### src/rtl/modn_pkg.sv
// Shared definitions for the programmable mod-N counter family:
// direction encodings and the modulus range check.
package modn_pkg;

  localparam logic DIR_UP = 1'b1;
  localparam logic DIR_DN = 1'b0;

  // A modulus is usable when 2 <= mod <= 2**width.
  function automatic logic modn_valid(input logic [31:0] mod, input int width);
    logic [32:0] limit;
    limit = 33'd1 << width;
    return (mod >= 32'd2) && ({1'b0, mod} <= limit);
  endfunction

endpackage

### src/rtl/modn_step_core.sv
// Combinational next-count for one enabled step, up or down, modulo mod_cur.
// Assumes count < mod_cur and step < mod_cur; the caller screens other cases.
module modn_step_core
  import modn_pkg::*;
#(
  parameter int WIDTH = 4
) (
  input  logic [WIDTH-1:0] count,
  input  logic [WIDTH-1:0] step,
  input  logic [WIDTH:0]   mod_cur,
  input  logic             upordown,
  output logic [WIDTH-1:0] next_count,
  output logic             wrap
);

  logic [WIDTH+1:0] cnt_ext;
  logic [WIDTH+1:0] step_ext;
  logic [WIDTH+1:0] mod_ext;
  logic [WIDTH+1:0] res;

  assign cnt_ext  = {2'b00, count};
  assign step_ext = {2'b00, step};
  assign mod_ext  = {1'b0, mod_cur};

  // Extra headroom bits keep count + step and count + mod_cur free of overflow.
  always_comb begin
    res  = cnt_ext;
    wrap = 1'b0;
    if (upordown == DIR_UP) begin
      res = cnt_ext + step_ext;
      if (res >= mod_ext) begin
        res  = res - mod_ext;
        wrap = 1'b1;
      end
    end else begin
      if (cnt_ext >= step_ext) begin
        res = cnt_ext - step_ext;
      end else begin
        res  = cnt_ext + mod_ext - step_ext;
        wrap = 1'b1;
      end
    end
  end

  assign next_count = res[WIDTH-1:0];

endmodule

### src/rtl/modn_updown_counter_prog.sv
// Mod-N up/down counter with runtime modulus, per-cycle step, synchronous load
// and registered wrap / configuration-error pulses.
module modn_updown_counter_prog
  import modn_pkg::*;
#(
  parameter int WIDTH   = 4,
  parameter int N_RESET = 10
) (
  input  logic             clk,
  input  logic             reset,
  input  logic             en,
  input  logic             upordown,
  input  logic [WIDTH-1:0] step,
  input  logic             load,
  input  logic [WIDTH-1:0] load_val,
  input  logic             mod_wr,
  input  logic [WIDTH:0]   mod_val,
  output logic [WIDTH-1:0] count,
  output logic [WIDTH:0]   mod_cur,
  output logic             wrap,
  output logic             cfg_err
);

  localparam logic [WIDTH:0] MOD_RESET = (WIDTH+1)'(N_RESET);

  generate
    if (!modn_valid(32'(N_RESET), WIDTH)) begin : g_bad_n_reset
      $error("modn_updown_counter_prog: N_RESET must lie in 2..2**WIDTH");
    end
  endgenerate

  logic [WIDTH-1:0] core_next;
  logic             core_wrap;
  logic [WIDTH-1:0] count_nxt;
  logic [WIDTH:0]   mod_nxt;
  logic             wrap_nxt;
  logic             err_nxt;

  modn_step_core #(.WIDTH(WIDTH)) u_step_core (
    .count      (count),
    .step       (step),
    .mod_cur    (mod_cur),
    .upordown   (upordown),
    .next_count (core_next),
    .wrap       (core_wrap)
  );

  // Priority is mod_wr > load > en; a losing request is simply ignored.
  always_comb begin
    count_nxt = count;
    mod_nxt   = mod_cur;
    wrap_nxt  = 1'b0;
    err_nxt   = 1'b0;
    if (mod_wr) begin
      if (modn_valid(32'(mod_val), WIDTH)) begin
        mod_nxt = mod_val;
        if ({1'b0, count} >= mod_val) begin
          count_nxt = '0;
        end
      end else begin
        err_nxt = 1'b1;
      end
    end else if (load) begin
      if ({1'b0, load_val} < mod_cur) begin
        count_nxt = load_val;
      end else begin
        err_nxt = 1'b1;
      end
    end else if (en) begin
      if (step == '0) begin
        count_nxt = count;
      end else if ({1'b0, step} >= mod_cur) begin
        err_nxt = 1'b1;
      end else begin
        count_nxt = core_next;
        wrap_nxt  = core_wrap;
      end
    end
  end

  always_ff @(posedge clk or negedge reset) begin
    if (!reset) begin
      count   <= '0;
      mod_cur <= MOD_RESET;
      wrap    <= 1'b0;
      cfg_err <= 1'b0;
    end else begin
      count   <= count_nxt;
      mod_cur <= mod_nxt;
      wrap    <= wrap_nxt;
      cfg_err <= err_nxt;
    end
  end

endmodule

### config.mk
export PLATFORM = asap7
export DESIGN_NAME = modn_updown_counter_prog
export DESIGN_NICKNAME = d
export VERILOG_FILES = /design/src/rtl/modn_pkg.sv /design/src/rtl/modn_step_core.sv /design/src/rtl/modn_updown_counter_prog.sv
export SDC_FILE = /design/constraint.sdc
export NUM_CORES = 1
export LEC_CHECK = 0
export BUFFER_PORTS_ARGS = -buffer_cell BUFx3_ASAP7_75t_R
export CORE_UTILIZATION = 55
export CORNER = BC
export CTS_BUF_LIST = BUFx4_ASAP7_75t_R
export CTS_CLUSTER_SIZE = 16
export DETAILED_ROUTE_END_ITERATION = 6
export PLACE_DENSITY = 0.79
export SYNTH_ARGS = -nofsm -noshare
export SYNTH_HDL_FRONTEND = slang
export SYNTH_HIERARCHICAL = 1
export SYNTH_MINIMUM_KEEP_SIZE = 0
export SYNTH_SLANG_ARGS = --single-unit
### constraint.sdc
# times in ps, capacitances in fF
create_clock -name clk -period 570 [get_ports clk]
set_input_delay 28.5 -clock clk [delete_from_list [all_inputs] [get_ports clk]]
set_output_delay 28.5 -clock clk [all_outputs]
set_load 5 [all_outputs]
### asap7_excerpts/config.mk
# From asap7/config.mk (excerpt)
# A value set with ?= is a default, which the design's own settings replace.
export DONT_USE_CELLS          = *x1p*_ASAP7* *xp*_ASAP7*
export DONT_USE_CELLS          += SDF* ICG*
export IO_PLACER_H             ?= M4
export IO_PLACER_V             ?= M5
export PLACE_DENSITY ?= 0.60
export MIN_ROUTING_LAYER       ?= M2
export MIN_CLK_ROUTING_LAYER   ?= M4
export MAX_ROUTING_LAYER       ?= M7
### asap7_excerpts/tech.lef
# From asap7/lef/asap7_tech_1x_201209.lef (excerpt)
LAYER M2
  TYPE ROUTING ;
  DIRECTION HORIZONTAL ;
  WIDTH 0.018 ;
  PITCH 0.045 0.036 ;
END M2
LAYER M3
  TYPE ROUTING ;
  DIRECTION VERTICAL ;
  PITCH 0.036 ;
  WIDTH 0.018 ;
END M3
LAYER M4
  TYPE ROUTING ;
  DIRECTION HORIZONTAL ;
  PITCH 0.048 ;
  WIDTH 0.024 ;
END M4
LAYER M5
  TYPE ROUTING ;
  DIRECTION VERTICAL ;
  PITCH 0.048 ;
  WIDTH 0.024 ;
END M5
LAYER M6
  TYPE ROUTING ;
  DIRECTION HORIZONTAL ;
  PITCH 0.064 ;
  WIDTH 0.032 ;
END M6
LAYER M7
  TYPE ROUTING ;
  DIRECTION VERTICAL ;
  PITCH 0.064 ;
  WIDTH 0.032 ;
  TYPE ROUTING ;
  DIRECTION VERTICAL ;
END M7
# From asap7/lef/asap7sc7p5t_28_R_1x_220121a.lef (excerpt)
SITE asap7sc7p5t
  CLASS CORE ;
  SIZE 0.054 BY 0.270 ;
END asap7sc7p5t
### asap7_excerpts/setRC.tcl
# From asap7/setRC.tcl (excerpt)
# Resistance in kohm and capacitance in fF, per um of wire. Final timing uses extracted values instead.
set_layer_rc -layer M2 -resistance 4.62311E-02 -capacitance 1.84542E-01
set_layer_rc -layer M3 -resistance 3.63251E-02 -capacitance 1.53955E-01
set_layer_rc -layer M4 -resistance 2.03083E-02 -capacitance 1.89434E-01
set_layer_rc -layer M5 -resistance 1.93005E-02 -capacitance 1.71593E-01
set_layer_rc -layer M6 -resistance 1.18619E-02 -capacitance 1.76146E-01
set_layer_rc -layer M7 -resistance 1.25311E-02 -capacitance 1.47030E-01
set_wire_rc -signal -resistance 3.23151E-02 -capacitance 1.73323E-01
set_wire_rc -clock -resistance 5.13971E-02 -capacitance 1.44549E-01
### asap7_excerpts/cells.lib
/* Parts of the Liberty data used for synthesis and timing (excerpt, values as in the source).
   Cells: for some kinds of gate, the type with the most total area after synthesis of run 1. It
   also covers part of the worst setup path after synthesis of run 1. Delay tables are given for
   some arcs of that path, cut to the rows and columns near its slews and loads. Where several
   tables fit an arc's edges, the slowest sets its delay; tables that set no delay on this path are
   left out. Units and nominal conditions, the same in each file, are given once. Other cells,
   attributes and tables are omitted. */
/* asap7/lib/NLDM/asap7sc7p5t_AO_RVT_FF_nldm_211120.lib.gz */
library (asap7sc7p5t_AO_RVT_FF_nldm_211120) {
  delay_model : table_lookup;
  capacitive_load_unit (1,ff);
  leakage_power_unit : "1pW";
  time_unit : "1ps";
  voltage_unit : "1V";
  nom_temperature : 0;
  nom_voltage : 0.77;
  operating_conditions (PVT_0P77V_0C) {
    process : 1;
    temperature : 0;
    voltage : 0.77;
  }
  cell (AO21x1_ASAP7_75t_R) {
    area : 0.08748;
    leakage_power () {
      value : 82.0151;
    }
    pin (Y) {
      direction : output;
      function : "(A1 * A2) + (B)";
    }
    pin (A1) {
      direction : input;
      capacitance : 0.620008;
    }
    pin (A2) {
      direction : input;
      capacitance : 0.634173;
    }
    pin (B) {
      direction : input;
      capacitance : 0.634463;
    }
  }
}
/* asap7/lib/NLDM/asap7sc7p5t_INVBUF_RVT_FF_nldm_220122.lib.gz */
library (asap7sc7p5t_INVBUF_RVT_FF_nldm_211120) {
  lu_table_template (delay_template_7x7_x1) {
    variable_1 : input_net_transition;
    variable_2 : total_output_net_capacitance;
  }
  cell (BUFx2_ASAP7_75t_R) {
    area : 0.0729;
    pin (Y) {
      direction : output;
      function : "A";
      timing () {
        related_pin : "A";
        timing_sense : positive_unate;
        timing_type : combinational;
        cell_fall (delay_template_7x7_x1) {
          index_1 ("20, 40");
          index_2 ("1.44, 2.88, 5.76");
          values ( \
            "18.1586, 20.3794, 24.1683", \
            "22.9131, 25.2633, 29.1814" \
          );
        }
      }
    }
    pin (A) {
      direction : input;
      capacitance : 0.577042;
    }
  }
  cell (INVx1_ASAP7_75t_R) {
    area : 0.04374;
    leakage_power () {
      value : 32.6162;
    }
    pin (Y) {
      direction : output;
      function : "!A";
      timing () {
        related_pin : "A";
        timing_sense : negative_unate;
        timing_type : combinational;
        cell_fall (delay_template_7x7_x1) {
          index_1 ("10, 20, 40, 80");
          index_2 ("0.72, 1.44, 2.88, 5.76");
          values ( \
            "5.91043, 7.93671, 11.3697, 17.9746", \
            "7.4414, 10.1602, 14.3589, 21.2492", \
            "9.35102, 13.0167, 18.6943, 27.2499", \
            "11.6061, 16.525, 24.021, 35.6269" \
          );
        }
      }
    }
    pin (A) {
      direction : input;
      capacitance : 0.683716;
    }
  }
}
/* asap7/lib/NLDM/asap7sc7p5t_OA_RVT_FF_nldm_211120.lib.gz */
library (asap7sc7p5t_OA_RVT_FF_nldm_211120) {
  lu_table_template (delay_template_7x7_x1) {
    variable_1 : input_net_transition;
    variable_2 : total_output_net_capacitance;
  }
  cell (OA21x2_ASAP7_75t_R) {
    area : 0.10206;
    pin (Y) {
      direction : output;
      function : "(A1 * B) + (A2 * B)";
      timing () {
        related_pin : "A1";
        timing_sense : positive_unate;
        timing_type : combinational;
        cell_fall (delay_template_7x7_x1) {
          index_1 ("10, 20");
          index_2 ("1.44, 2.88");
          values ( \
            "18.0556, 20.5361", \
            "20.2547, 22.7275" \
          );
        }
      }
    }
    pin (A1) {
      direction : input;
      capacitance : 0.618357;
    }
    pin (A2) {
      direction : input;
      capacitance : 0.64849;
    }
    pin (B) {
      direction : input;
      capacitance : 0.636321;
    }
  }
}
/* asap7/lib/NLDM/asap7sc7p5t_SIMPLE_RVT_FF_nldm_211120.lib.gz */
library (asap7sc7p5t_SIMPLE_RVT_FF_nldm_250407) {
  lu_table_template (delay_template_7x7) {
    variable_1 : input_net_transition;
    variable_2 : total_output_net_capacitance;
  }
  cell (AND5x1_ASAP7_75t_R) {
    area : 0.11664;
    pin (Y) {
      direction : output;
      function : "(A * B * C * D * E)";
      timing () {
        related_pin : "E";
        timing_sense : positive_unate;
        timing_type : combinational;
        cell_fall (delay_template_7x7) {
          index_1 ("5, 10");
          index_2 ("5.76, 11.52");
          values ( \
            "28.9746, 42.4572", \
            "30.6769, 44.174" \
          );
        }
      }
    }
    pin (A) {
      direction : input;
      capacitance : 0.565781;
    }
    pin (B) {
      direction : input;
      capacitance : 0.521039;
    }
    pin (C) {
      direction : input;
      capacitance : 0.519626;
    }
    pin (D) {
      direction : input;
      capacitance : 0.519304;
    }
    pin (E) {
      direction : input;
      capacitance : 0.560405;
    }
  }
  cell (FAx1_ASAP7_75t_R) {
    area : 0.20412;
    cell_leakage_power : 145.43;
    leakage_power () {
      value : 145.43;
    }
    pin (CON) {
      direction : output;
      function : "(!A * !B) + (!A * !CI) + (!B * !CI)";
      timing () {
        related_pin : "B";
        timing_sense : negative_unate;
        timing_type : combinational;
        when : "(!A * CI)";
        cell_rise (delay_template_7x7) {
          index_1 ("20, 40, 80");
          index_2 ("1.44, 2.88");
          values ( \
            "23.1567, 30.7468", \
            "29.095, 36.9912", \
            "37.6216, 47.7828" \
          );
        }
      }
    }
    pin (SN) {
      direction : output;
      function : "(A * B * !CI) + (A * !B * CI) + (!A * B * CI) + (!A * !B * !CI)";
    }
    pin (A) {
      direction : input;
      capacitance : 2.04328;
    }
    pin (B) {
      direction : input;
      capacitance : 2.24198;
    }
    pin (CI) {
      direction : input;
      capacitance : 1.65129;
    }
  }
  cell (XNOR2x2_ASAP7_75t_R) {
    area : 0.16038;
    cell_leakage_power : 154.365;
    leakage_power () {
      value : 154.365;
    }
    pin (Y) {
      direction : output;
      function : "(A * B) + (!A * !B)";
    }
    pin (A) {
      direction : input;
      capacitance : 1.08224;
    }
    pin (B) {
      direction : input;
      capacitance : 1.01434;
    }
  }
}
/* asap7/lib/NLDM/asap7sc7p5t_SEQ_RVT_FF_nldm_220123.lib */
library (asap7sc7p5t_SEQ_RVT_FF_nldm_220123) {
  cell (DFFASRHQNx1_ASAP7_75t_R) {
    area : 0.37908;
    leakage_power () {
      value : 190.671;
    }
    pin (QN) {
      direction : output;
      function : "IQN";
    }
    pin (CLK) {
      direction : input;
      capacitance : 0.503152;
    }
    pin (D) {
      direction : input;
      capacitance : 0.623429;
    }
    pin (RESETN) {
      direction : input;
      capacitance : 0.802909;
    }
    pin (SETN) {
      direction : input;
      capacitance : 1.16446;
    }
    ff (IQN,IQNN) {
      clear : "!SETN";
      clocked_on : "CLK";
      next_state : "!D";
      preset : "!RESETN";
    }
  }
}
After elaboration in Yosys (flattened, before gate mapping)
Index checks and enable logic that the tools add are counted.
{"block": "classes", "add_sub_neg": 5, "magnitude_cmp": 7, "eq_ne": 5, "muxes": 26, "reduce_logical": 5}
{"operator": "4-bit 2-to-1 mux", "n": 11}
{"operator": "1-bit 2-to-1 mux", "n": 15}
{"operator": "4-bit subtractor", "n": 3}
{"operator": "4-bit by 5-bit >= comparator with 1-bit output", "n": 2}
{"operator": "3-bit != test (second input constant)", "n": 2}
{"operator": "6-bit AND reduction", "n": 1}
{"operator": "4-bit by 4-bit adder with 5-bit output", "n": 1}
{"operator": "5-bit by 2-bit >= comparator with 1-bit output (second input constant)", "n": 1}
{"operator": "5-bit >= comparator", "n": 1}
{"operator": "5-bit less-or-equal comparator (second input constant)", "n": 1}
{"operator": "4-bit by 5-bit less-than comparator with 1-bit output", "n": 1}
{"operator": "4-bit adder", "n": 1}
{"operator": "4-bit >= comparator", "n": 1}
{"operator": "4-bit logical NOT", "n": 1}
{"operator": "2-bit by 1-bit != test with 1-bit output (second input constant)", "n": 2}
{"operator": "3-bit by 1-bit != test with 1-bit output (second input constant)", "n": 1}
{"operator": "3-bit nonzero test", "n": 1}
{"operator": "2-bit AND reduction", "n": 1}
{"operator": "1-bit logical AND", "n": 1}
{"block": "word_totals", "register_bits": 11, "out_inout_bits": 11, "wordCells": 52}

Depth between registers and ports, before layout
Gate-level depths: netlist of run 1.
{"block": "depth", "depth_word": 9, "mapped_depth": 16, "depth_no_buf": 16}

Modules after synthesis
The synthesis of run 1 kept the hierarchy.
{"mod": "modn_updown_counter_prog", "n_inst": 1, "cells_each": 93, "area_per_inst_um2": 11.795, "seq_area_each_um2": 4.170}
{"mod": "modn_step_core", "n_inst": 1, "cells_each": 97, "area_per_inst_um2": 10.964, "seq_area_each_um2": 0.000}

Worst setup path after synthesis of run 1
Ideal clock, no wire load.
{"block": "synth_timing", "kind": "reg-to-reg", "from": "reg count[1]", "to": "reg count[2]", "setup_ps": 15.4, "t_arrival_ps": 410.8, "slack_ps": 143.8, "stages_incl_launch_ff": 17, "n_path_buf": 1, "period_less_slack_ps": 426.2, "path_cell_list": "DFFASRHQNx1 -> INVx1 -> INVx1 -> FAx1 -> INVx1 -> FAx1 -> FAx1 -> BUFx2 -> OR4x2 -> AND5x1 -> OA31x2 -> OA21x2 -> AOI22x1 -> INVx1 -> OA21x2 -> OR4x1 -> OAI21x1"}
{"block": "synth_between", "elab_chain_cells": 9, "elab_cells_between_ends": 18}
{"item": "start, declared", "line_no": "modn_updown_counter_prog.sv:18", "source": "output logic [WIDTH-1:0] count,"}
{"item": "start signal, assigned", "line_no": "modn_updown_counter_prog.sv:88", "source": "count <= count_nxt;"}
{"item": "4-bit adder or 4-bit by 4-bit adder with 5-bit output (tied branches)", "line_no": "modn_step_core.sv:39, modn_step_core.sv:30"}
{"item": "4-bit subtractor (tied with other cells)", "line_no": "modn_step_core.sv:39", "source": "res = cnt_ext + mod_ext - step_ext;"}
{"item": "4-bit 2-to-1 mux, on equally long branches", "line_no": "modn_step_core.sv:36, modn_step_core.sv:31"}
{"item": "4-bit 2-to-1 mux (*)", "line_no": "modn_step_core.sv:29", "source": "if (upordown == DIR_UP) begin"}
{"item": "via core_next[2]", "line_no": "modn_updown_counter_prog.sv:32", "source": "logic [WIDTH-1:0] core_next;"}
{"item": "4-bit 2-to-1 mux (*)", "line_no": "modn_updown_counter_prog.sv:72", "source": "end else if ({1'b0, step} >= mod_cur) begin"}
{"item": "4-bit 2-to-1 mux (*)", "line_no": "modn_updown_counter_prog.sv:70", "source": "if (step == '0) begin"}
{"item": "4-bit 2-to-1 mux (*)", "line_no": "modn_updown_counter_prog.sv:69", "source": "end else if (en) begin"}
{"item": "4-bit 2-to-1 mux (*)", "line_no": "modn_updown_counter_prog.sv:63", "source": "end else if (load) begin"}
{"item": "4-bit 2-to-1 mux (*)", "line_no": "modn_updown_counter_prog.sv:54", "source": "if (mod_wr) begin"}
Mark *: on every way through the listed nets, which the timed path passes. The rest lies on a longest branch. The select of a mux whose other input is x is not followed.
A chain may end at the register's enable or synchronous reset.

Worst setup path in the final report of run 1
Same ends and word-level chain as after synthesis.

Use of the excerpt's cells after synthesis of run 1
{"cell": "DFFASRHQNx1", "n": 11, "total_area_um2": 4.170}
{"cell": "FAx1", "n": 10, "total_area_um2": 2.041}
{"cell": "XNOR2x2", "n": 10, "total_area_um2": 1.604}
{"cell": "INVx1", "n": 34, "total_area_um2": 1.487}
{"cell": "AO21x1", "n": 14, "total_area_um2": 1.225}
{"cell": "OA21x2", "n": 8, "total_area_um2": 0.816}
{"cell": "BUFx2", "n": 4, "total_area_um2": 0.292}
{"cell": "AND5x1", "n": 2, "total_area_um2": 0.233}
{"cell": "types not in the excerpt (31)", "n": 97, "total_area_um2": 10.891}
{"cell": "all cells", "n": 190, "total_area_um2": 22.759}

Slew, load and delay along the worst setup path after synthesis of run 1
Ideal clock, no wire load.
{"block": "synth_launch", "kind": "reg-to-reg", "launch_clock_arrival_ps": 0.0}
{"cell": "DFFASRHQNx1", "pins": "CLK -> QN", "edges": "rise -> fall", "in_slew_ps": 0.0, "fanout": 4, "load_cap_fF": 2.86, "cell_delay_ps": 45.2}
{"cell": "INVx1", "pins": "A -> Y", "edges": "fall -> rise", "in_slew_ps": 26.8, "fanout": 7, "load_cap_fF": 11.18, "cell_delay_ps": 40.2}
{"cell": "INVx1", "pins": "A -> Y", "edges": "rise -> fall", "in_slew_ps": 69.0, "fanout": 2, "load_cap_fF": 4.48, "cell_delay_ps": 28.6}
{"cell": "FAx1", "pins": "B -> SN", "edges": "fall -> rise", "in_slew_ps": 36.3, "fanout": 2, "load_cap_fF": 2.06, "cell_delay_ps": 49.5}
{"cell": "INVx1", "pins": "A -> Y", "edges": "rise -> fall", "in_slew_ps": 49.0, "fanout": 1, "load_cap_fF": 2.24, "cell_delay_ps": 17.2}
{"cell": "FAx1", "pins": "B -> CON", "edges": "fall -> rise", "in_slew_ps": 21.6, "fanout": 1, "load_cap_fF": 1.65, "cell_delay_ps": 24.7}
{"cell": "FAx1", "pins": "CI -> CON", "edges": "rise -> fall", "in_slew_ps": 39.9, "fanout": 1, "load_cap_fF": 0.58, "cell_delay_ps": 18.4}
{"cell": "BUFx2", "pins": "A -> Y", "edges": "fall -> fall", "in_slew_ps": 24.6, "fanout": 8, "load_cap_fF": 5.62, "cell_delay_ps": 25.1}
{"cell": "OR4x2", "pins": "C -> Y", "edges": "fall -> fall", "in_slew_ps": 17.3, "fanout": 1, "load_cap_fF": 0.55, "cell_delay_ps": 31.3}
{"cell": "AND5x1", "pins": "E -> Y", "edges": "fall -> fall", "in_slew_ps": 9.4, "fanout": 2, "load_cap_fF": 1.79, "cell_delay_ps": 21.2}
{"cell": "OA31x2", "pins": "A3 -> Y", "edges": "fall -> fall", "in_slew_ps": 12.1, "fanout": 6, "load_cap_fF": 4.93, "cell_delay_ps": 23.9}
{"cell": "OA21x2", "pins": "A1 -> Y", "edges": "fall -> fall", "in_slew_ps": 18.2, "fanout": 1, "load_cap_fF": 1.33, "cell_delay_ps": 19.7}
{"cell": "AOI22x1", "pins": "A2 -> Y", "edges": "fall -> rise", "in_slew_ps": 8.0, "fanout": 1, "load_cap_fF": 0.68, "cell_delay_ps": 9.1}
{"cell": "INVx1", "pins": "A -> Y", "edges": "rise -> fall", "in_slew_ps": 13.2, "fanout": 1, "load_cap_fF": 0.65, "cell_delay_ps": 6.2}
{"cell": "OA21x2", "pins": "A2 -> Y", "edges": "fall -> fall", "in_slew_ps": 6.9, "fanout": 1, "load_cap_fF": 0.63, "cell_delay_ps": 16.0}
{"cell": "OR4x1", "pins": "D -> Y", "edges": "fall -> fall", "in_slew_ps": 6.4, "fanout": 1, "load_cap_fF": 1.38, "cell_delay_ps": 28.3}
{"cell": "OAI21x1", "pins": "B -> Y", "edges": "fall -> rise", "in_slew_ps": 13.4, "fanout": 1, "load_cap_fF": 0.62, "cell_delay_ps": 6.2}
{"block": "synth_capture", "t_arrival_ps": 410.8, "required_ps": 554.6, "slack_ps": 143.8}

==> results of run 1 <==
worst max-delay path by stage:
stage                     startpoint  endpoint  slack [ps]  cells after the start
final                       count[1]  count[2]         132                     15
after global placement      count[1]  count[2]         143                     15
after floorplan             count[1]  count[2]         144                     16
after CTS                   count[1]  count[2]         133                     15
after detailed placement    count[1]  count[2]         134                     15
after global routing        count[1]  count[2]         117                     15
synthesized netlist by cell type (all sizes together) (2+ instances only):
cell and instances:
AND2 9, AND3 7, AND5 2, AO21 14, AO222 2, AOI21 2, AOI22 2, BUF 8
DFFASRHQN 11, FA 10, INV 34, NAND2 13, NOR2 4, NOR3 2, OA21 8, OA211 5
OA22 3, OA31 2, OAI21 10, OR2 6, OR3 7, OR4 7, OR5 2, XNOR2 10
XOR2 2
cell type report:
cell class	count	area [um^2]
well taps	46	1.34
multi-input cells	136	16.3
repair buffers	30	2.61
flip-flops and latches	11	4.17
clock buffers	4	0.408
inverters	34	1.49
fillers	234	12.8
tie cells	11	0.481
kinds of logic (layout without fill, tap and decap cells):
logic type / count (synthesis) / in the layout
DFF: 11 / 11
and+or+nand+nor: 60 / 60
xor gates and xnor gates: 12 / 12
other: 1 / 11
buffers and inverters: 42 / 68
AOI/OAI and AO/OA: 53 / 53
adders and majority gates: 11 / 11
what timing repair did:
| action | in CTS | in global routing |
|---|---|---|
| endpoints found under the setup margin | 0 | 0 |
| hold buffers | 1 | 0 |
| endpoints found under the hold margin | 11 | 0 |
routing by layer:
metal  up-vias  GRT usage  routed length [um]
M6           0          0                   0
M5           0     0.0145                  14
M1         692          -                   -
M2        1038      0.195                 165
M4          18     0.0276                  59
M3         128      0.180                 239
M7           -          0                   0
power by group through the flow:
stage	Clock [mW]	Sequential [mW]	Combinational (mW)
detailed placement	0	0.0454	0.293
finish	0.0267	0.0448	0.293
CTS	0.0267	0.0448	0.293
floorplan	0	0.0434	0.262
global placement	0	0.0452	0.290
global route	0.0276	0.0455	0.305
flip-flops by register name, indices dropped and copies added, names as in the netlist:
register	count
mod_cur	5
count	4
cfg_err	1
wrap	1
==> impl_metrics.ini, run 1 <==
[final_layout]
final_common_cell = INVx1
antennaDiodeCount = 0
area_growth_pct = 17.7
mostFrequentLayoutCells = INVx1, BUFx3, AO21x1
drive_above_1_share = 0.389
post-route-util = 0.677
design.final.nets = 256
fin_area_um2 = 26.8
stdcell_count = 272

[die]
ios = 30
dieArea_um2 = 71.1
num_rows = 23
die_x_um = 8.43
die_h_um = 8.43
start_util = 0.575
core-area_um2 = 39.6

[clocking]
htree_levels = 1
clock-sinks = 11
numCtsBuffers = 3
clk_latency_ps = 36
path_clk_slew_ps = 12
root_buffer = BUFx4
post-cts-setup-buffers = 0
cts_tree = built
post_cts_resized = 0
cts.path.max_buffers = 2

[power_and_ir_drop]
p_int_mw = 0.194
ir_drop_v = 0.00295
switching_share = 0.467
leakage_nw = 15.8
p_clk_frac = 0.073
p_total_mw = 0.365
comb_power_share = 0.804
powerDensity_nw_per_um2 = 13600
switchingPower_mw = 0.170
seq_power_share = 0.123

[grt]
grt_pass1_vias = 1755
grt_first_pass_wirelength_um = 772
gr-total-overflow = 0
grtUsageTotal = 0.0862
grt_start_max_net_pins = 14

[logic_synthesis]
yosys_most_used_dff = DFFASRHQNx1
synth_area_leaders = DFFASRHQNx1, FAx1, XNOR2x2, INVx1, AO21x1
mappedNetlistArea_um2 = 22.8
syn_inst = 190
synth_top_cell_by_area = DFFASRHQNx1
synth-compound-area-share = 0.281
synthDistinctLibCells = 39
synth.avg_cell_area_um2 = 0.120
synth_top_cell_area_share = 0.183
synth_comb_area_leader = compound AO/OA/AOI/OAI gates
synth_xor_area_frac = 0.0846
yosysWarnings = 33
ys_ff_latch = 11
ys_seq_area_frac = 0.183
synth_async_sr_flop_share = 1.00
yosys.area_share.simple = 0.255
synthAdderAreaFrac = 0.0955

[worst_setup_path]
slowest_delay_ps = 55
rrSetupSlack_ps = 132
crit_type = reg2reg
end_kind = register
cp_num_buf_inv = 4
worstPathArrival_ps = 461
cp_cell_sequence = INVx1, INVx1, FAx1, INVx1, FAx1, FAx1, OR4x2, AND5x1, OA31x2, OAI21x1, AOI22x1, INVx1, OA21x2, OR4x1, OAI21x1
worstReg2RegStart = count[1]
path_max_fanout = 8
reg2reg_depth = 15
crit_top_cell = INVx1
start_kind = register
reg2reg_to = count[2]
required_ps = 592
critical_path.top_delay_family = adder cells
worst_path_max_delay_cell = FAx1

[placement]
gp_congestion = 0.499
post-place-cells = 267
dp_slack_ps = 134
dpl_cell_area_um2 = 26.3
io_buffer_count = 29
hpwl_um = 403

[routing]
vias_per_cell = 6.90
ant_nets = 0
drt-initial-drc-count = 58
dr_total_vias = 1876
drc = 0
wl_per_cell_um = 1.76
drt-total-wl_um = 479
first_pass_iters = 2

[timing]
finalSetupViolCount = 0
fin_ws_ps = 132
timing.fmax_mhz = 2280
fin_tns_setup_ps = 0
fin_crit_ps = 438
slew_headroom = 0.669
finalCritPeriodShare = 0.769
slew_violations = 0
hold_ws_ps = -0.0312
worstMarginPinSlew_ps = 106
fin_worst_skew_ps = 1.34
rsz0062_at_grt = no
hold_violations = 2

[run_status]
status = finished with violations
violations = negative hold slack

[worst_hold_path]
hp-class = in2async

[flow_run]
maxCapViolCount = 0
No activity file was read; power rests on OpenSTA's default activity.
==> run 2: changes to the inputs <==
--- a/config.mk
+++ b/config.mk
@@ -6,12 +6,12 @@
 export NUM_CORES = 1
 export LEC_CHECK = 0
 export BUFFER_PORTS_ARGS = -buffer_cell BUFx3_ASAP7_75t_R
-export CORE_UTILIZATION = 55
+export CORE_UTILIZATION = 53
 export CORNER = BC
 export CTS_BUF_LIST = BUFx4_ASAP7_75t_R
 export CTS_CLUSTER_SIZE = 16
 export DETAILED_ROUTE_END_ITERATION = 6
-export PLACE_DENSITY = 0.79
+export PLACE_DENSITY = 0.8
 export SYNTH_ARGS = -nofsm -noshare
 export SYNTH_HDL_FRONTEND = slang
 export SYNTH_HIERARCHICAL = 1
==> constraint.sdc (replaced) <==
# times in ps, capacitances in fF
create_clock -name clk -period 400 [get_ports clk]
set_input_delay 20 -clock clk [delete_from_list [all_inputs] [get_ports clk]]
set_output_delay 20 -clock clk [all_outputs]
set_load 5 [all_outputs]
==> run 2 against run 1 <==
The flow now finishes without violations. Register-to-register slack worse by 110 ps. Maximum frequency is 16% higher. Combinational power is 49% higher. First-iteration DRC count is 36% lower. Critical path depth stayed put. Utilization is 0.72 points higher. Sequential power is 46% higher. Clock skew is 0.21 ps lower. Worst hold slack better by 4.9 ps. Critical endpoint unchanged. Largest power group unchanged. Highest routed layer unchanged.
==> impl_metrics.ini, run 2 (synthesized netlist as in run 1, its figures left out) <==
[run_status]
status = complete, no violations

[grt]
gr-total-overflow = 0
grt_start_max_net_pins = 14
grt_pass1_vias = 1745
grtUsageTotal = 0.0826
grt_first_pass_wirelength_um = 805

[worst_setup_path]
start_kind = register
required_ps = 422
path_max_fanout = 6
crit_type = reg2reg
worstPathArrival_ps = 401
end_kind = register

[timing]
fin_crit_ps = 378
slew_headroom = 0.782
slew_violations = 0
fin_worst_skew_ps = 1.13
fin_ws_ps = 21.8
finalSetupViolCount = 0
fin_tns_setup_ps = 0
hold_violations = 0
rsz0062_at_grt = no
worstMarginPinSlew_ps = 69.7
timing.fmax_mhz = 2640
finalCritPeriodShare = 0.945

[placement]
io_buffer_count = 29
hpwl_um = 396
gp_congestion = 0.498
dp_slack_ps = 12.7

[final_layout]
antennaDiodeCount = 0
area_growth_pct = 21.0
final_common_cell = BUFx3
design.final.nets = 264
drive_above_1_share = 0.423
mostFrequentLayoutCells = BUFx3, INVx1, AO21x1
largest_register = mod_cur
top_regs = mod_cur: 5 flops, count: 4 flops
largest_register_ffs = 5

[clocking]
htree_levels = 1
numCtsBuffers = 3
clk_latency_ps = 36
clock-sinks = 11
post_cts_resized = 0
cts.path.max_buffers = 2
root_buffer = BUFx4
cts_tree = built
path_clk_slew_ps = 12

[power_and_ir_drop]
ir_drop_v = 0.00459
leakage_nw = 16.3
powerDensity_nw_per_um2 = 19600

[die]
start_util = 0.566
die_h_um = 8.55
die_x_um = 8.55
ios = 30
core-area_um2 = 40.2
num_rows = 23
dieArea_um2 = 73.2

[routing]
drt-initial-drc-count = 37
vias_per_cell = 6.62
drt-total-wl_um = 468
first_pass_iters = 2
drc = 0
ant_nets = 0
wl_per_cell_um = 1.67
dr_total_vias = 1853

[flow_run]
maxCapViolCount = 0

[worst_hold_path]
hp-class = in2reg
## run 2: final cells by class
| class | instances | area [um^2] |
|---|---|---|
| Tie cell | 11 | 0.481 |
| Timing Repair Buffer | 38 | 3.30 |
| Sequential cell | 11 | 4.17 |
| Fill cell | 218 | 12.7 |
| Clock buffer | 4 | 0.408 |
| Multi-Input combinational cell | 136 | 16.3 |
| Inverter | 34 | 1.55 |
| Tap cell | 46 | 1.34 |
## run 2: worst paths after layout
kind / start / cells after the start / slack (ps) / end
worst max-delay path: count[1] / 15 / 22 / count[2]
worst min-delay path: upordown / 3 / 5 / wrap
worst max register to register: count[1] / 15 / 22 / count[2]
worst min register to register: count[0] / 1 / 43 / count[0]
max in group asynchronous: reset / 3 / 368 / mod_cur[1]
min in group asynchronous: reset / 3 / 7 / wrap
## run 2: what timing repair did
action	CTS	global route
endpoints found under the setup margin	0	4
hold endpoints to repair	11	0
hold buffers	2	0
setup buffers	0	1
## run 2: power by group
| part | internal [mW] | total [mW] | switching, mW |
|---|---|---|---|
| Combinational | 0.218 | 0.436 | 0.218 |
| Sequential | 0.0496 | 0.0655 | 0.0159 |
| Clock | 0.0237 | 0.0379 | 0.0142 |
| Total | 0.292 | 0.540 | 0.248 |
## run 2: critical path: stages (launching register included)
cell	delay, ps
DFFASRHQNx1	53
INVx3	9
INVx2	10
FAx1	41
INVx1	16
FAx1	25
FAx1	37
OR4x2	37
AND5x1	22
OA31x2	25
OA21x2	20
AOI22x1	10
INVx1	7
OA21x2	17
OR4x1	28
OAI21x1	6
## run 2: routing by layer
metal	wire (um)	track usage	vias up
M1	-	-	707
M2	180	0.203	985
M3	219	0.159	140
M4	55	0.0247	21
M5	12	0.0143	0
M6	0	0	0
M7	0	0	-
## run 2: metrics by stage
stage	power, mW	cells	area [um^2]	util	hold WS (ps)
global route	0.560	280	27.5	0.684	5.88
CTS	0.536	279	27.5	0.682	5.19
detailed placement	0.497	273	26.9	0.668	24.2
global placement	0.495	273	26.9	0.668	24.3
floorplan	0.437	200	23.3	-	-5.79
finish	0.540	280	27.5	0.684	4.85
==> run 3: changes to the inputs <==
--- a/config.mk
+++ b/config.mk
@@ -5,13 +5,13 @@
 export SDC_FILE = /design/constraint.sdc
 export NUM_CORES = 1
 export LEC_CHECK = 0
-export BUFFER_PORTS_ARGS = -buffer_cell BUFx3_ASAP7_75t_R
-export CORE_UTILIZATION = 53
+export CORE_UTILIZATION = 55
 export CORNER = BC
 export CTS_BUF_LIST = BUFx4_ASAP7_75t_R
 export CTS_CLUSTER_SIZE = 16
 export DETAILED_ROUTE_END_ITERATION = 6
-export PLACE_DENSITY = 0.8
+export DONT_BUFFER_PORTS = 1
+export PLACE_DENSITY = 0.76
 export SYNTH_ARGS = -nofsm -noshare
 export SYNTH_HDL_FRONTEND = slang
 export SYNTH_HIERARCHICAL = 1
==> run 3 against run 2 <==
Critical path depth did not move. Utilization fell by 3.0 points. Critical path type unchanged. Non-clock buffer count fell by 17. Largest power group unchanged. Die area fell by 2.8%. Register-to-register slack improved by 3 ps. Critical endpoint is now count[3]. Clock-buffer cell count did not move. First-iteration DRC count rose by 19%.
==> impl_metrics.ini, run 3 (synthesized netlist as in run 1, its figures left out) <==
[routing]
drt-initial-drc-count = 44
ant_nets = 0
dr_total_vias = 1821
drc = 0
first_pass_iters = 3
wl_per_cell_um = 1.93
vias_per_cell = 6.92
drt-total-wl_um = 508

[die]
die_h_um = 8.43
start_util = 0.575
num_rows = 23
core-area_um2 = 39.6
ios = 30
dieArea_um2 = 71.1
die_x_um = 8.43

[final_layout]
design.final.nets = 247
multiInputGateArea_um2 = 16.3
mostFrequentLayoutCells = INVx1, AO21x1, NAND2x1, BUFx2
final_common_cell = INVx1
largest_register = mod_cur
antennaDiodeCount = 0
post-route-util = 0.654
stdcell_count = 263
largest_register_ffs = 5
seq_area_um2 = 4.17
fin_area_um2 = 25.9
area_growth_pct = 13.8
drive_above_1_share = 0.378
top_regs = mod_cur: 5 flops, count: 4 flops
fill_cells = 215

[timing]
hold_ws_ps = 2.57
timing.fmax_mhz = 2660
fin_tns_setup_ps = 0
slew_violations = 0
slew_headroom = 0.761
worstMarginPinSlew_ps = 76.3
rsz0062_at_grt = no
finalSetupViolCount = 0
fin_ws_ps = 24.7
fin_crit_ps = 375
hold_violations = 0
fin_worst_skew_ps = 1.45
finalCritPeriodShare = 0.938

[power_and_ir_drop]
switchingPower_mw = 0.240
switching_share = 0.463
seq_power_share = 0.126
comb_power_share = 0.799
leakage_nw = 15.0
p_int_mw = 0.279
p_total_mw = 0.519
ir_drop_v = 0.00524
powerDensity_nw_per_um2 = 20100
p_clk_frac = 0.075

[worst_setup_path]
worstPathArrival_ps = 397
start_kind = register
end_kind = register
required_ps = 422
crit_type = reg2reg
path_max_fanout = 6

[clocking]
path_clk_slew_ps = 13
numCtsBuffers = 3
clk_latency_ps = 36
clock-sinks = 11
cts_tree = built
root_buffer = BUFx4
htree_levels = 1
cts.path.max_buffers = 2

[flow_run]
maxCapViolCount = 0

[run_status]
status = complete, no violations

[grt]
gr-total-overflow = 0
grt_first_pass_wirelength_um = 822
grtUsageTotal = 0.0929
grt_start_max_net_pins = 11
grt_pass1_vias = 1769

[placement]
gp_congestion = 0.506
io_buffer_count = 0
dpl_cell_area_um2 = 24.5
dp_slack_ps = 27.9
post-place-cells = 246
hpwl_um = 412

[worst_hold_path]
hp-class = in2async
==> run 3: cell types whose count changed in the layout (fill, tap and decap cells not counted) <==
cell	previous run	this run
BUFx3	36	8
BUFx2	2	13
==> run 3: layer usage <==
metal / wire, um / global-route usage
M3: 256 / 0.200
M5: 28 / 0.0265
M7: 0 / 0
M6: 0 / 0
M4: 62 / 0.0336
M2: 161 / 0.191
==> run 3: timing repair <==
item,4_1_cts,5_1_grt
hold endpoints to repair,22,0
hold buffers,13,0
setup buffers,0,0
resized for setup,0,0
==> run 3: area by class of cell <==
class | instances | area share
inverter | 34 | 0.0597
tie | 11 | 0.0186
tap | 46 | 0.0518
timing repair buffer | 21 | 0.0636
sequential | 11 | 0.161
multi-input combinational | 136 | 0.630
clock buffer | 4 | 0.0158
==> run 3: critical path, stage by stage (launching register included) <==
cell and delay (ps):
DFFASRHQNx1 55, INVx3 11, INVx2 10, FAx1 40, INVx1 17, FAx1 25
FAx1 32, OR4x2 36, AND5x1 22, OA31x2 25, AND3x1 18, NOR3x1 10
INVx1 7, OA21x2 17, OR4x1 29, OAI21x1 7
==> run 3: worst paths after layout <==
path	cells after the start	startpoint	end	slack [ps]
max	15	count[1]	count[3]	25
max in group asynchronous	4	reset	mod_cur[4]	364
min	3	reset	mod_cur[3]	3
min in group clk	3	load	count[2]	3
max reg2reg	15	count[1]	count[3]	25
min reg2reg	1	count[3]	count[3]	44
==> run 3: power groups by stage <==
| stage | combinational, mW | sequential (mW) | clock (mW) |
|---|---|---|---|
| after floorplan | 0.374 | 0.0631 | 0 |
| after global placement | 0.405 | 0.0650 | 0 |
| after detailed placement | 0.409 | 0.0655 | 0 |
| after CTS | 0.416 | 0.0647 | 0.0389 |
| after global routing | 0.432 | 0.0657 | 0.0403 |
| final | 0.415 | 0.0653 | 0.0388 |
